**config.mk**
```make
export PLATFORM = asap7
export DESIGN_NAME = mac_acc_pipe
export DESIGN_NICKNAME = d
export VERILOG_FILES = /design/src/rtl/mac_acc_pipe.sv
export SDC_FILE = /design/constraint.sdc
export NUM_CORES = 1
export LEC_CHECK = 0
export BUFFER_PORTS_ARGS = -buffer_cell BUFx2_ASAP7_75t_R
export CORE_AREA = 1.5 1.5 14.5 17.9
export CORNER = TC
export DETAILED_ROUTE_END_ITERATION = 10
export DIE_AREA = 0 0 16 19.4
export PLACE_DENSITY = 0.79
export SETUP_SLACK_MARGIN = 2.0
export SLEW_MARGIN = 20
export SYNTH_ARGS = -nofsm -noshare
export SYNTH_HDL_FRONTEND = slang
export SYNTH_SLANG_ARGS = --single-unit
```
**constraint.sdc**
```tcl
# times in ps, capacitances in fF
create_clock -name clk -period 1240 [get_ports clk]
set_clock_uncertainty 10 [all_clocks]
set_input_delay 372 -clock clk [delete_from_list [all_inputs] [get_ports clk]]
set_output_delay 372 -clock clk [all_outputs]
set_load 2 [all_outputs]
```
**src/rtl/mac_acc_pipe.sv**
```systemverilog
// Pipelined signed multiply-accumulate over framed operand streams.
// One shifted, saturated result is produced per frame.
module mac_acc_pipe #(
  parameter int DATA_W  = 8,
  parameter int COEF_W  = 8,
  parameter int ACC_W   = 24,
  parameter int OUT_W   = 16,
  parameter int SHIFT   = 0,
  parameter int MAX_LEN = 64
) (
  input  logic                             clk,
  input  logic                             sclr_n,
  input  logic                             ce,
  input  logic                             in_valid,
  input  logic                             in_first,
  input  logic                             in_last,
  input  logic signed [DATA_W-1:0]         a,
  input  logic signed [COEF_W-1:0]         b,
  output logic                             out_valid,
  output logic signed [OUT_W-1:0]          p,
  output logic [$clog2(MAX_LEN+1)-1:0]     out_len,
  output logic                             sat,
  output logic                             err
);

  localparam int PROD_W = DATA_W + COEF_W;
  localparam int CNT_W  = $clog2(MAX_LEN + 1);

  localparam logic [0:0] IDLE  = 1'b0;
  localparam logic [0:0] ACCUM = 1'b1;

  localparam logic signed [ACC_W-1:0] ACC_MAX =
    {1'b0, {(ACC_W-1){1'b1}}};
  localparam logic signed [ACC_W-1:0] ACC_MIN =
    {1'b1, {(ACC_W-1){1'b0}}};
  localparam logic signed [OUT_W-1:0] OUT_MAX =
    {1'b0, {(OUT_W-1){1'b1}}};
  localparam logic signed [OUT_W-1:0] OUT_MIN =
    {1'b1, {(OUT_W-1){1'b0}}};

  logic signed [PROD_W-1:0] prod;
  logic                     v1;
  logic                     first1;
  logic                     last1;

  logic [0:0]               state;
  logic [0:0]               state_n;
  logic signed [ACC_W-1:0]  acc;
  logic signed [ACC_W-1:0]  acc_n;
  logic [CNT_W-1:0]         cnt;
  logic [CNT_W-1:0]         cnt_n;
  logic                     frame_sat;
  logic                     fsat_n;
  logic                     fin;
  logic                     err_n;

  logic signed [ACC_W-1:0]  prod_x;
  logic signed [ACC_W:0]    sum_w;
  logic                     acc_ovf;
  logic signed [ACC_W-1:0]  sum_sat;
  logic signed [ACC_W-1:0]  shifted;
  logic [ACC_W-OUT_W:0]     top_bits;
  logic                     out_ovf;
  logic signed [OUT_W-1:0]  p_n;

  always_ff @(posedge clk or negedge sclr_n) begin
    if (!sclr_n) begin
      prod   <= '0;
      v1     <= 1'b0;
      first1 <= 1'b0;
      last1  <= 1'b0;
    end else if (ce) begin
      prod   <= a * b;
      v1     <= in_valid;
      first1 <= in_first;
      last1  <= in_last;
    end
  end

  assign prod_x  = ACC_W'(prod);
  assign sum_w   = (ACC_W+1)'(acc) + (ACC_W+1)'(prod_x);
  assign acc_ovf = sum_w[ACC_W] != sum_w[ACC_W-1];

  always_comb begin
    sum_sat = sum_w[ACC_W-1:0];
    if (acc_ovf) begin
      sum_sat = sum_w[ACC_W] ? ACC_MIN : ACC_MAX;
    end
  end

  always_comb begin
    state_n = state;
    acc_n   = acc;
    cnt_n   = cnt;
    fsat_n  = frame_sat;
    fin     = 1'b0;
    err_n   = 1'b0;
    if (v1) begin
      unique case (1'b1)
        first1: begin
          err_n   = (state == ACCUM);
          acc_n   = prod_x;
          cnt_n   = CNT_W'(1);
          fsat_n  = 1'b0;
          state_n = ACCUM;
        end
        (!first1 && state == ACCUM): begin
          acc_n  = sum_sat;
          cnt_n  = cnt + CNT_W'(1);
          fsat_n = frame_sat | acc_ovf;
        end
        (!first1 && state == IDLE): begin
          err_n = 1'b1;
        end
        default: ;
      endcase
      // a frame hitting MAX_LEN without last is closed and flagged
      if (state_n == ACCUM &&
          (last1 || cnt_n == CNT_W'(MAX_LEN))) begin
        fin     = 1'b1;
        err_n   = err_n | !last1;
        state_n = IDLE;
      end
    end
  end

  assign shifted  = acc_n >>> SHIFT;
  assign top_bits = shifted[ACC_W-1:OUT_W-1];
  assign out_ovf  = !((&top_bits) || !(|top_bits));

  always_comb begin
    p_n = shifted[OUT_W-1:0];
    if (out_ovf) begin
      p_n = shifted[ACC_W-1] ? OUT_MIN : OUT_MAX;
    end
  end

  always_ff @(posedge clk or negedge sclr_n) begin
    if (!sclr_n) begin
      state     <= IDLE;
      acc       <= '0;
      cnt       <= '0;
      frame_sat <= 1'b0;
      out_valid <= 1'b0;
      p         <= '0;
      out_len   <= '0;
      sat       <= 1'b0;
      err       <= 1'b0;
    end else if (ce) begin
      state     <= state_n;
      acc       <= acc_n;
      cnt       <= cnt_n;
      frame_sat <= fsat_n;
      out_valid <= fin;
      err       <= err_n;
      if (fin) begin
        p       <= p_n;
        out_len <= cnt_n;
        sat     <= fsat_n | out_ovf;
      end
    end
  end

endmodule

```
* After elaboration in Yosys (flattened, before gate mapping) *
Index checks and enable logic that the tools add are counted.

word-level totals
  bits in writable memories = 0
  flip-flop bits (word level) = 78
  memories = 0
  bits in read-only memories = 0
  bits in latches = 0
  logic and storage cells = 55

cells by class
  add/sub/neg operators = 2
  equality and inequality tests = 2
  divide/modulo/power cells = 0
  reduce and logical (&&, ||, !) cells = 13
  order comparisons = 0
  multiply operators = 1
  shifts and indexed selects = 0
  bitwise gates (word level) = 4
  mux-type cells = 20

operators by type and width
  kind                                                            count
  24-bit 2-to-1 mux                                               3
  24-bit case mux with 2 select lines                             1
  16-bit 2-to-1 mux                                               2
  24-bit by 16-bit adder with 25-bit output                       1
  8-bit by 8-bit multiplier with 16-bit output                    1
  7-bit 2-to-1 mux                                                2
  7-bit case mux with 2 select lines                              1
  1-bit 2-to-1 mux                                                9
  9-bit AND reduction                                             1
  9-bit OR reduction                                              1
  7-bit by 1-bit adder with 7-bit output (second input constant)  1
  7-bit equality test (second input constant)                     1
  1-bit zero test                                                 4
  1-bit case mux with 2 select lines                              2
  2-bit AND reduction                                             2
  1-bit logical AND                                               3
  1-bit bitwise OR                                                3
  1-bit logical OR                                                2
  1-bit != test                                                   1
  1-bit NOT                                                       1

* Longest topological paths before layout *
Gate-level depths: netlist (run 1).

  depth in word-level cells = 10
  depth in mapped cells = 24
  gate-level depth less buffers = 21

* Worst setup path before layout (run 1) *
OpenSTA, ideal clock, no wires.

  kind = input to register
  from = input b[0]
  to = register prod[14]
  slack = 211.1 ps
  setup time = 23.1 ps
  required time = 1,206.9 ps
  data arrival time = 995.8 ps
  stages on the path = 19
  cells stage by stage = BUFx2 > BUFx2 > NAND2x1 > XNOR2x2 > FAx1 > XOR2x2 > FAx1 > INVx1 > FAx1 > MAJx2 > MAJx2 > MAJx2 > MAJx2 > MAJx2 > MAJx2 > MAJx2 > MAJx2 > XNOR2x2 > AOI21x1

between the ends
  cells in the longest elaborated chain, start to end = 1

ends and longest elaborated chain
  what                                          line  RTL
  from (decl)                                   18    input logic signed [COEF_W-1:0] b,
  8-bit by 8-bit multiplier with 16-bit output  73    prod <= a * b;
  to (signal assigned)                          73
  to (decl)                                     41    logic signed [PROD_W-1:0] prod;

No other way between the ends.
A chain may end at the register's enable or synchronous reset.

* Worst setup path after layout (run 1) *
  from = input b[2]
  to = register prod[14]

Same word-level chain as after synthesis.

==> results of run 1 <==
power by group through the flow:
stage	Sequential, mW	Clock (mW)	Combinational [mW]
6_report	0.165	0.0504	0.495
5_1_grt	0.167	0.0527	0.517
4_1_cts	0.164	0.0508	0.495
3_5_place_dp	0.167	0	0.494
3_3_place_gp	0.166	0	0.490
2_1_floorplan	0.145	0	0.476
sequential cells by signal, indices dropped and copies added (netlist names):
signal     cells
acc           24
cnt            7
err            1
first1         1
frame_sat      1
last1          1
out_len        7
out_valid      1
p             16
prod          16
sat            1
state          1
v1             1
synth_stat cells, drive strengths merged (3+ instances only):
| cell type | count |
|---|---|
| NAND3 | 8 |
| MAJ | 28 |
| OA222 | 5 |
| NOR3 | 4 |
| BUF | 65 |
| OAI21 | 14 |
| OA21 | 59 |
| AO32 | 3 |
| OR2 | 24 |
| DFFASRHQN | 78 |
| XOR2 | 32 |
| NAND2 | 74 |
| OAI22 | 7 |
| OA22 | 7 |
| AND2 | 96 |
| AO22 | 5 |
| OA211 | 38 |
| NOR2 | 27 |
| AO211 | 6 |
| AND4 | 22 |
| AND3 | 23 |
| OR4 | 12 |
| FA | 47 |
| XNOR2 | 56 |
| AOI21 | 24 |
| AO21 | 57 |
| OR3 | 24 |
| INV | 128 |
cells by family (layout without fill, tap and decap cells):
| group | Yosys count | count (layout) |
|---|---|---|
| buffers and inverters | 193 | 196 |
| flip-flops | 78 | 78 |
| other | 1 | 78 |
| adder cells (fa/ha/maj) | 75 | 75 |
| XOR/XNOR | 88 | 88 |
| AO/OA/AOI/OAI | 234 | 234 |
| AND/OR/NAND/NOR | 318 | 318 |
layout make-up:
| class | count | area share |
|---|---|---|
| timing repair buffer | 52 | 0.0323 |
| tie | 78 | 0.0258 |
| clock inverter | 6 | 0.00794 |
| tap | 120 | 0.0265 |
| inverter | 128 | 0.0427 |
| multi-input combinational | 715 | 0.633 |
| clock buffer | 10 | 0.00849 |
| sequential | 78 | 0.224 |
worst max-delay path by stage:
| stage | cells past startpoint | to | from |
|---|---|---|---|
| after detailed placement | 19 | prod[14] | b[2] |
| final | 19 | prod[14] | b[2] |
| after global placement | 19 | prod[14] | b[2] |
| after CTS | 19 | prod[14] | b[2] |
| after floorplan | 19 | prod[14] | b[0] |
| after global routing | 19 | prod[14] | b[2] |
per-layer routing:
metal,vias up,part of all wire,track usage
M7,-,0,0
M6,0,0,0
M5,0,0.016,0.0177
M4,37,0.062,0.0124
M3,391,0.56,0.202
M2,4946,0.36,0.193
M1,3240,-,-
per-stage QoR:
stage          total power, mW  hold WS [ps]  cells  worst slack [ps]
2_1_floorplan            0.621          46.0   1064               211
3_3_place_gp             0.656          48.2   1169               195
3_5_place_dp             0.660          48.8   1169               184
4_1_cts                  0.710          47.3   1185               257
5_1_grt                  0.737          48.2   1187               229
6_report                 0.710          46.8   1187               252
==> results.sh, run 1 <==
export IMPL_drive_above_1_share=0.395
export IMPL_fmaxAchievable_ghz=1.01
export IMPL_synthSimpleGateAreaFrac=0.237
export IMPL_ant_nets=0
export IMPL_design_area_sq_um=132
export IMPL_via_count=8614
export IMPL_multiInputGateArea_sq_um=83.7
export IMPL_n_fill_cell=1162
export IMPL_grtUsageTotal=0.0885
export IMPL_die_y_microns=19.4
export IMPL_wl_microns=2270
export IMPL_final_common_cell="INVx1"
export IMPL_endpoint_kind="flip-flop"
export IMPL_r2r_start="prod[2]"
export IMPL_fin_setup_tns_ps=0
export IMPL_grt_pass1_vias=7802
export IMPL_overflow=0
export IMPL_gp_congestion=0.555
export IMPL_ir_drop_v=0.00167
export IMPL_synth_area_leaders="DFFASRHQNx1, FAx1, AND2x2, XNOR2x2, NAND2x1"
export IMPL_crit_family="adder cells"
export IMPL_core_region_area_sq_um=210
export IMPL_ys_seq_area_frac=0.238
export IMPL_syn_instance_count=987
export IMPL_viasPerCell=7.26
export IMPL_worstPathArrival_ps=1022
export IMPL_drv_slew=0
export IMPL_crit_top_cell="MAJx2"
export IMPL_hold_depth=1
export IMPL_yosysWarnings=1
export IMPL_hpwl_microns=1770
export IMPL_cts_tree="done"
export IMPL_cts_path_max_buffers=2
export IMPL_placed_area_sq_um=130
export IMPL_max_slew_margin=0.413
export IMPL_drt_pass1_iterations=4
export IMPL_crit_slowest_cell="FAx1"
export IMPL_yosys_area_share_adder=0.107
export IMPL_clock_latency_ps=68
export IMPL_crit_fanout=11
export IMPL_port_buffers=47
export IMPL_r2r_end="p[2]"
export IMPL_final_cell_mix="INVx1, AND2x2, DFFASRHQNx1, TIEHIx1, NAND2x1"
export IMPL_pwr_share_clk=0.071
export IMPL_hold_end="out_len[4]"
export IMPL_rsz0062_at_grt="false"
export IMPL_ys_ff_latch=78
export IMPL_tightest_slew_ps=188
export IMPL_status="completed"
export IMPL_ys_flop_type="DFFASRHQNx1"
export IMPL_die_w_microns=16
export IMPL_async_flop_share=1.00
export IMPL_setup_viol=0
export IMPL_yosysUniqueCellTypes=46
export IMPL_slowest_delay_ps=80
export IMPL_die_area_sq_um=310
export IMPL_grt_pass1_wl_microns=3750
export IMPL_wl_m4_microns=141
export IMPL_hold_violations=0
export IMPL_syn2layout_area_growth_pct=6.43
export IMPL_synth_compound_area_frac=0.215
export IMPL_final_seq_area_sq_um=29.6
export IMPL_ctsHtreeMaxLevel=3
export IMPL_fin_nets=1131
export IMPL_required_ps=1275
export IMPL_post_cts_setup_buffer_count=0
export IMPL_reg2reg_depth=20
export IMPL_root_buffer="BUFx4"
export IMPL_seq_power_share=0.232
export IMPL_synth_comb_area_leader="simple AND/OR/NAND/NOR gates"
export IMPL_p_switching_mw=0.308
export IMPL_critPathKind="in -> reg"
export IMPL_wl_per_cell_microns=1.91
export IMPL_dr_wl_m3_microns=1270
export IMPL_ios=48
export IMPL_internal_power_mw=0.402
export IMPL_ctsHoldBuffers=0
export IMPL_post_route_period_util=0.797
export IMPL_antennaDiodeCount=0
export IMPL_syn_avg_cell_area_sq_um=0.126
export IMPL_cts_inserted_buffers=9
export IMPL_cp_buffers_inverters=3
export IMPL_max_cap_viol_count=0
export IMPL_cts_repair_resized=0
export IMPL_wl_m2_microns=825
export IMPL_leakage_nw=91.3
export IMPL_clk_pin_slew_worst_paths_ps=30
export IMPL_synth_xor_area_share=0.114
export IMPL_startpoint_type="input port"
export IMPL_path_cells="BUFx2 -> AND2x2 -> FAx1 -> INVx1 -> FAx1 -> XOR2x2 -> FAx1 -> INVx1 -> FAx1 -> MAJx2 -> MAJx2 -> MAJx2 -> MAJx2 -> MAJx2 -> MAJx2 -> MAJx2 -> MAJx2 -> XNOR2x2 -> AOI21x1"
export IMPL_pwr_share_comb=0.697
export IMPL_drt_iter0_drc=256
export IMPL_cts_sinks=78
export IMPL_synth_top_area_frac=0.238
export IMPL_initial_utilization=0.592
export IMPL_final_core_util=0.630
export IMPL_powerDensity_nw_per_um2=5370
export IMPL_yosys_area_top_type="DFFASRHQNx1"
export IMPL_drc=0
export IMPL_fp_row_count=60
export IMPL_grt_max_degree=57
export IMPL_power_share_switching=0.433
export IMPL_hold_class="reg -> reg"
export IMPL_syn_cell_area_sq_um=124
export IMPL_rrSetupSlack_ps=327
export IMPL_min_period_ps=988
export IMPL_hp_start="out_len[4]"
No activity file was read; power rests on OpenSTA's default activity.
==> run 2, diff against run 1 <==
- CORE_AREA: 1.5 1.5 14.5 17.9 -> 1.5 1.5 14.9 18.4
- DIE_AREA: 0 0 16 19.4 -> 0 0 16.4 19.9
- PLACE_DENSITY: 0.79 -> 0.78
- clock period: 1240 -> 900 ps (I/O delays scaled with it)
==> results.sh, run 2 (synthesis gave the netlist of run 1 again) <==
export IMPL_fin_nets=1172
export IMPL_grt_util_m4=0.0119
export IMPL_cts_repair_resized=0
export IMPL_grt_pass1_vias=8032
export IMPL_fmaxAchievable_ghz=1.16
export IMPL_die_y_microns=19.9
export IMPL_placed_area_sq_um=134
export IMPL_final_common_cell="INVx1"
export IMPL_top_register="acc"
export IMPL_clk_pin_slew_worst_paths_ps=27
export IMPL_antennaDiodeCount=0
export IMPL_drt_iter0_drc=196
export IMPL_clock_latency_ps=65
export IMPL_hold_violations=0
export IMPL_die_w_microns=16.4
export IMPL_drt_pass1_iterations=4
export IMPL_cts_inserted_buffers=9
export IMPL_wl_microns=2270
export IMPL_drv_slew=0
export IMPL_gp_congestion=0.564
export IMPL_via_count=8635
export IMPL_final_cell_mix="INVx1, AND2x2, DFFASRHQNx1, TIEHIx1, NAND2x1"
export IMPL_ctsHoldBuffers=0
export IMPL_root_buffer="BUFx4"
export IMPL_ctsHtreeMaxLevel=3
export IMPL_core_region_area_sq_um=223
export IMPL_hold_slack_ps=47.1
export IMPL_cts_path_max_buffers=2
export IMPL_startpoint_type="flip-flop"
export IMPL_final_core_util=0.608
export IMPL_wl_per_cell_microns=1.84
export IMPL_grt_max_degree=79
export IMPL_ir_drop_v=0.00248
export IMPL_die_area_sq_um=326
export IMPL_viasPerCell=7.01
export IMPL_tightest_slew_ps=241
export IMPL_worstPathArrival_ps=900
export IMPL_hpwl_microns=1840
export IMPL_port_buffers=47
export IMPL_grt_pass1_wl_microns=3780
export IMPL_ios=48
export IMPL_endpoint_kind="flip-flop"
export IMPL_drive_above_1_share=0.417
export IMPL_setup_viol=0
export IMPL_syn2layout_area_growth_pct=9.28
export IMPL_fp_row_count=62
export IMPL_m2_usage=0.184
export IMPL_n_fill_cell=1213
export IMPL_min_period_ps=863
export IMPL_status="completed"
export IMPL_grtUsageTotal=0.0857
export IMPL_critPathKind="reg -> reg"
export IMPL_crit_fanout=17
export IMPL_required_ps=937
export IMPL_cts_tree="done"
export IMPL_busiest_layer="M3"
export IMPL_leakage_nw=96.2
export IMPL_reg_largest_list="acc (24), p (16), prod (16)"
export IMPL_max_cap_viol_count=0
export IMPL_design_area_sq_um=136
export IMPL_rsz0062_at_grt="false"
export IMPL_post_cts_setup_buffer_count=0
export IMPL_cts_sinks=78
export IMPL_post_route_period_util=0.959
export IMPL_max_slew_margin=0.245
export IMPL_use_m3=0.202
export IMPL_drc=0
export IMPL_hold_class="reg -> reg"
export IMPL_overflow=0
export IMPL_largest_reg_flops=24
export IMPL_powerDensity_nw_per_um2=7330
export IMPL_ant_nets=0
export IMPL_initial_utilization=0.557
==> run 2: cell types whose count changed in the layout (fill, tap and decap cells not counted), sizes merged <==
cell / before / now
BUF: 62 / 104
INV: 132 / 131
CKINVDC: 2 / 1
==> run 2: metal layers <==
metal  wire, microns  part of all wire
M7                 0                 0
M6                 0                 0
M2               774              0.34
M5                32             0.014
M4               169             0.074
M3              1290              0.57
==> run 2: stage by stage <==
step	setup TNS (ps)	setup slack, ps	total power [mW]	std cells
finish	0	36.8	0.995	1231
global route	0	22.8	1.03	1231
CTS	0	46.0	0.995	1231
detailed placement	-33.4	-26.9	0.932	1216
global placement	-18.6	-18.6	0.924	1216
floorplan	0	2.65	0.855	1064
==> run 2: path summary, 6_finish.rpt <==
path | cells after the start | from | slack, ps | to
max | 22 | prod[2] | 37 | p[2]
min | 1 | out_len[5] | 47 | out_len[5]
max reg2reg | 22 | prod[2] | 37 | p[2]
min reg2reg | 1 | out_len[5] | 47 | out_len[5]
max in group asynchronous | 2 | sclr_n | 578 | acc[15]
min in group asynchronous | 2 | sclr_n | 247 | out_len[4]
==> run 2: layout make-up <==
class	count	area, sq um	share of cell area
clock buffer	11	1.27	0.00934
clock inverter	4	0.569	0.00419
inverter	128	5.64	0.0415
multi-input combinational	715	83.9	0.618
sequential	78	29.6	0.218
tap	124	3.62	0.0266
tie	78	3.41	0.0251
timing repair buffer	93	7.86	0.0579
==> run 2: worst max-delay path, stage by stage (launching register included) <==
cell         delay (ps)
DFFASRHQNx1          91
OA222x2              48
OR3x1                40
OR3x1                39
AO211x2              35
NAND2x1              17
AOI21x1              15
OR4x1                39
AO21x1               24
OAI21x1              12
FAx1                 58
AND2x2               38
OR4x1                61
BUFx6f               36
NOR2x1               17
NAND2x1               9
AO21x1               21
AND3x1               21
OR5x1                43
AO21x1               23
OR3x2                54
NAND3x2              43
OA211x2              38
==> run 2: power by group <==
part	internal [mW]	leakage (nW)	switching, mW
registers	0.162	14.3	0.0620
logic	0.381	79.8	0.324
clock network	0.0277	1.98	0.0375
total	0.571	96.2	0.424
==> run 3, diff against run 2 <==
- ABC_AREA: not set -> 1
- CORE_AREA: 1.5 1.5 14.9 18.4 -> 1.5 1.5 15 18.5
- DIE_AREA: 0 0 16.4 19.9 -> 0 0 16.5 20
==> results.sh, run 3 <==
export IMPL_cts_repair_resized=0
export IMPL_largest_reg_flops=24
export IMPL_die_y_microns=20
export IMPL_grt_pass1_wl_microns=3950
export IMPL_grt_max_degree=78
export IMPL_reg2reg_depth=20
export IMPL_ctsHtreeMaxLevel=3
export IMPL_dr_wl_m3_microns=1320
export IMPL_wl_m2_microns=823
export IMPL_drc=0
export IMPL_port_buffers=47
export IMPL_hold_depth=1
export IMPL_required_ps=937
export IMPL_die_area_sq_um=330
export IMPL_startpoint_type="flip-flop"
export IMPL_cts_inserted_buffers=9
export IMPL_root_buffer="BUFx4"
export IMPL_fin_setup_tns_ps=0
export IMPL_pwr_share_clk=0.062
export IMPL_ir_drop_v=0.00242
export IMPL_yosysUniqueCellTypes=38
export IMPL_ant_nets=0
export IMPL_wl_microns=2370
export IMPL_fmaxAchievable_ghz=1.17
export IMPL_initial_utilization=0.563
export IMPL_cts_path_max_buffers=2
export IMPL_max_slew_margin=0.314
export IMPL_post_route_period_util=0.952
export IMPL_async_flop_share=1.00
export IMPL_crit_fanout=16
export IMPL_ys_flop_type="DFFASRHQNx1"
export IMPL_fp_row_count=62
export IMPL_pwr_share_comb=0.731
export IMPL_post_cts_setup_buffer_count=0
export IMPL_core_region_area_sq_um=225
export IMPL_drv_slew=0
export IMPL_top_register="acc"
export IMPL_grt_pass1_vias=8354
export IMPL_reg_largest_list="acc (24), p (16), prod (16)"
export IMPL_top_layer_used="M5"
export IMPL_syn_avg_cell_area_sq_um=0.115
export IMPL_leakage_nw=92.8
export IMPL_gp_congestion=0.602
export IMPL_final_cell_mix="INVx1, NOR2x1, AO21x1"
export IMPL_synth_area_leaders="DFFASRHQNx1, NOR2x1, FAx1, INVx1, OAI21x1"
export IMPL_power_share_switching=0.520
export IMPL_p_switching_mw=0.530
export IMPL_clk_pin_slew_worst_paths_ps=27
export IMPL_antennaDiodeCount=0
export IMPL_syn_cell_area_sq_um=127
export IMPL_drt_pass1_iterations=3
export IMPL_hold_violations=0
export IMPL_hold_class="reg -> reg"
export IMPL_yosysWarnings=1
export IMPL_cts_tree="done"
export IMPL_ctsHoldBuffers=0
export IMPL_cts_sinks=78
export IMPL_overflow=0
export IMPL_drt_iter0_drc=209
export IMPL_ys_ff_latch=78
export IMPL_hpwl_microns=1950
export IMPL_synth_top_area_frac=0.234
export IMPL_worstPathArrival_ps=893
export IMPL_final_common_cell="INVx1"
export IMPL_syn_instance_count=1099
export IMPL_seq_power_share=0.207
export IMPL_powerDensity_nw_per_um2=7450
export IMPL_synth_most_common_cell="INVx1"
export IMPL_tightest_slew_ps=219
export IMPL_wl_per_cell_microns=1.79
export IMPL_viasPerCell=6.61
export IMPL_syn2layout_area_growth_pct=7.96
export IMPL_yosys_area_top_type="DFFASRHQNx1"
export IMPL_fin_nets=1269
export IMPL_rsz0062_at_grt="false"
export IMPL_endpoint_kind="flip-flop"
export IMPL_wl_m4_microns=162
export IMPL_status="completed"
export IMPL_clock_latency_ps=66
export IMPL_critPathKind="reg -> reg"
export IMPL_ys_seq_area_frac=0.234
export IMPL_via_count=8791
export IMPL_min_period_ps=856
export IMPL_grtUsageTotal=0.0901
export IMPL_ios=48
export IMPL_drive_above_1_share=0.227
export IMPL_hold_slack_ps=47.9
export IMPL_max_cap_viol_count=0
export IMPL_die_w_microns=16.5
export IMPL_setup_viol=0
export IMPL_internal_power_mw=0.489
export IMPL_ys_top_cells_by_count="INVx1, NOR2x1, AO21x1, AND2x2"
[run 3: changes by cell type after synthesis, moves of 38 or more]
| cell | before | now |
|---|---|---|
| NOR2x1 | 27 | 147 |
| INVx1 | 127 | 211 |
| OAI21x1 | 14 | 78 |
| AOI21x1 | 24 | 70 |
| OA21x2 | 59 | 15 |
| AO21x1 | 57 | 98 |
| XNOR2x2 | 52 | 14 |
[run 3: metal layers]
layer / up-vias / GRT usage
M3: 384 / 0.203
M2: 4913 / 0.196
M7: - / 0
M4: 52 / 0.0138
M6: 0 / 0
M1: 3442 / -
M5: 0 / 0.0212
[run 3: layout make-up]
cell class | count | area, sq um
Multi-Input combinational cell | 753 | 83.5
Tie cell | 78 | 3.41
Sequential cell | 78 | 29.6
Inverter | 220 | 9.75
Clock buffer | 10 | 0.991
Fill cell | 1253 | 88.4
Tap cell | 124 | 3.62
Clock inverter | 6 | 0.773
Timing Repair Buffer | 60 | 5.03
[run 3: cells by family (layout without fill, tap and decap cells)]
family | Yosys count | in the layout | synth area share
AOI/OAI and AO/OA | 295 | 295 | 0.254
xor gates and xnor gates | 57 | 57 | 0.0724
adders and majority gates | 50 | 50 | 0.0789
buffers and inverters | 267 | 296 | 0.106
DFF | 78 | 78 | 0.234
other | 1 | 78 | 0.000345
and+or+nand+nor | 351 | 351 | 0.254
[run 3: worst paths after layout]
check | from | endpoint | slack, ps
worst max register to register | acc[5] | p[14] | 44
min in group asynchronous | sclr_n | p[13] | 178
worst min register to register | sat | sat | 48
max in group asynchronous | sclr_n | cnt[4] | 602
worst min-delay path | sat | sat | 48
worst max-delay path | acc[5] | p[14] | 44
[run 3: stage by stage]
| stage | utilization | std cells | setup WS [ps] | total power, mW | instance area (sq um) |
|---|---|---|---|---|---|
| CTS | 0.604 | 1327 | 52.7 | 1.02 | 136 |
| detailed placement | 0.597 | 1311 | 31.8 | 0.957 | 134 |
| global route | 0.607 | 1329 | 18.8 | 1.06 | 137 |
| global placement | 0.597 | 1311 | 36.8 | 0.949 | 134 |
| finish | 0.607 | 1329 | 43.5 | 1.02 | 137 |
| floorplan | - | 1176 | 27.6 | 0.876 | 130 |
[run 3: worst max-delay path, stage by stage (launching register included)]
cell,delay [ps]
DFFASRHQNx1,90
XOR2x1,44
NAND2x2,25
NOR2x1,17
NAND2x1,18
NAND2x2,22
AOI21x1,23
OAI21x1,18
AO21x1,32
FAx1,66
AND2x2,41
INVx1,17
AND3x1,78
INVx1,87
AOI21x1,32
AOI21x1,23
NAND3x1,28
NOR2x2,42
NOR2x2,23
AOI21x1,59
AOI21x1,27
[run 3: power groups by stage]
stage	Combinational, mW	Sequential, mW	Clock (mW)
final	0.745	0.210	0.0633
after global routing	0.783	0.214	0.0670
after CTS	0.746	0.211	0.0639
after detailed placement	0.744	0.213	0
after global placement	0.736	0.213	0
after floorplan	0.678	0.199	0
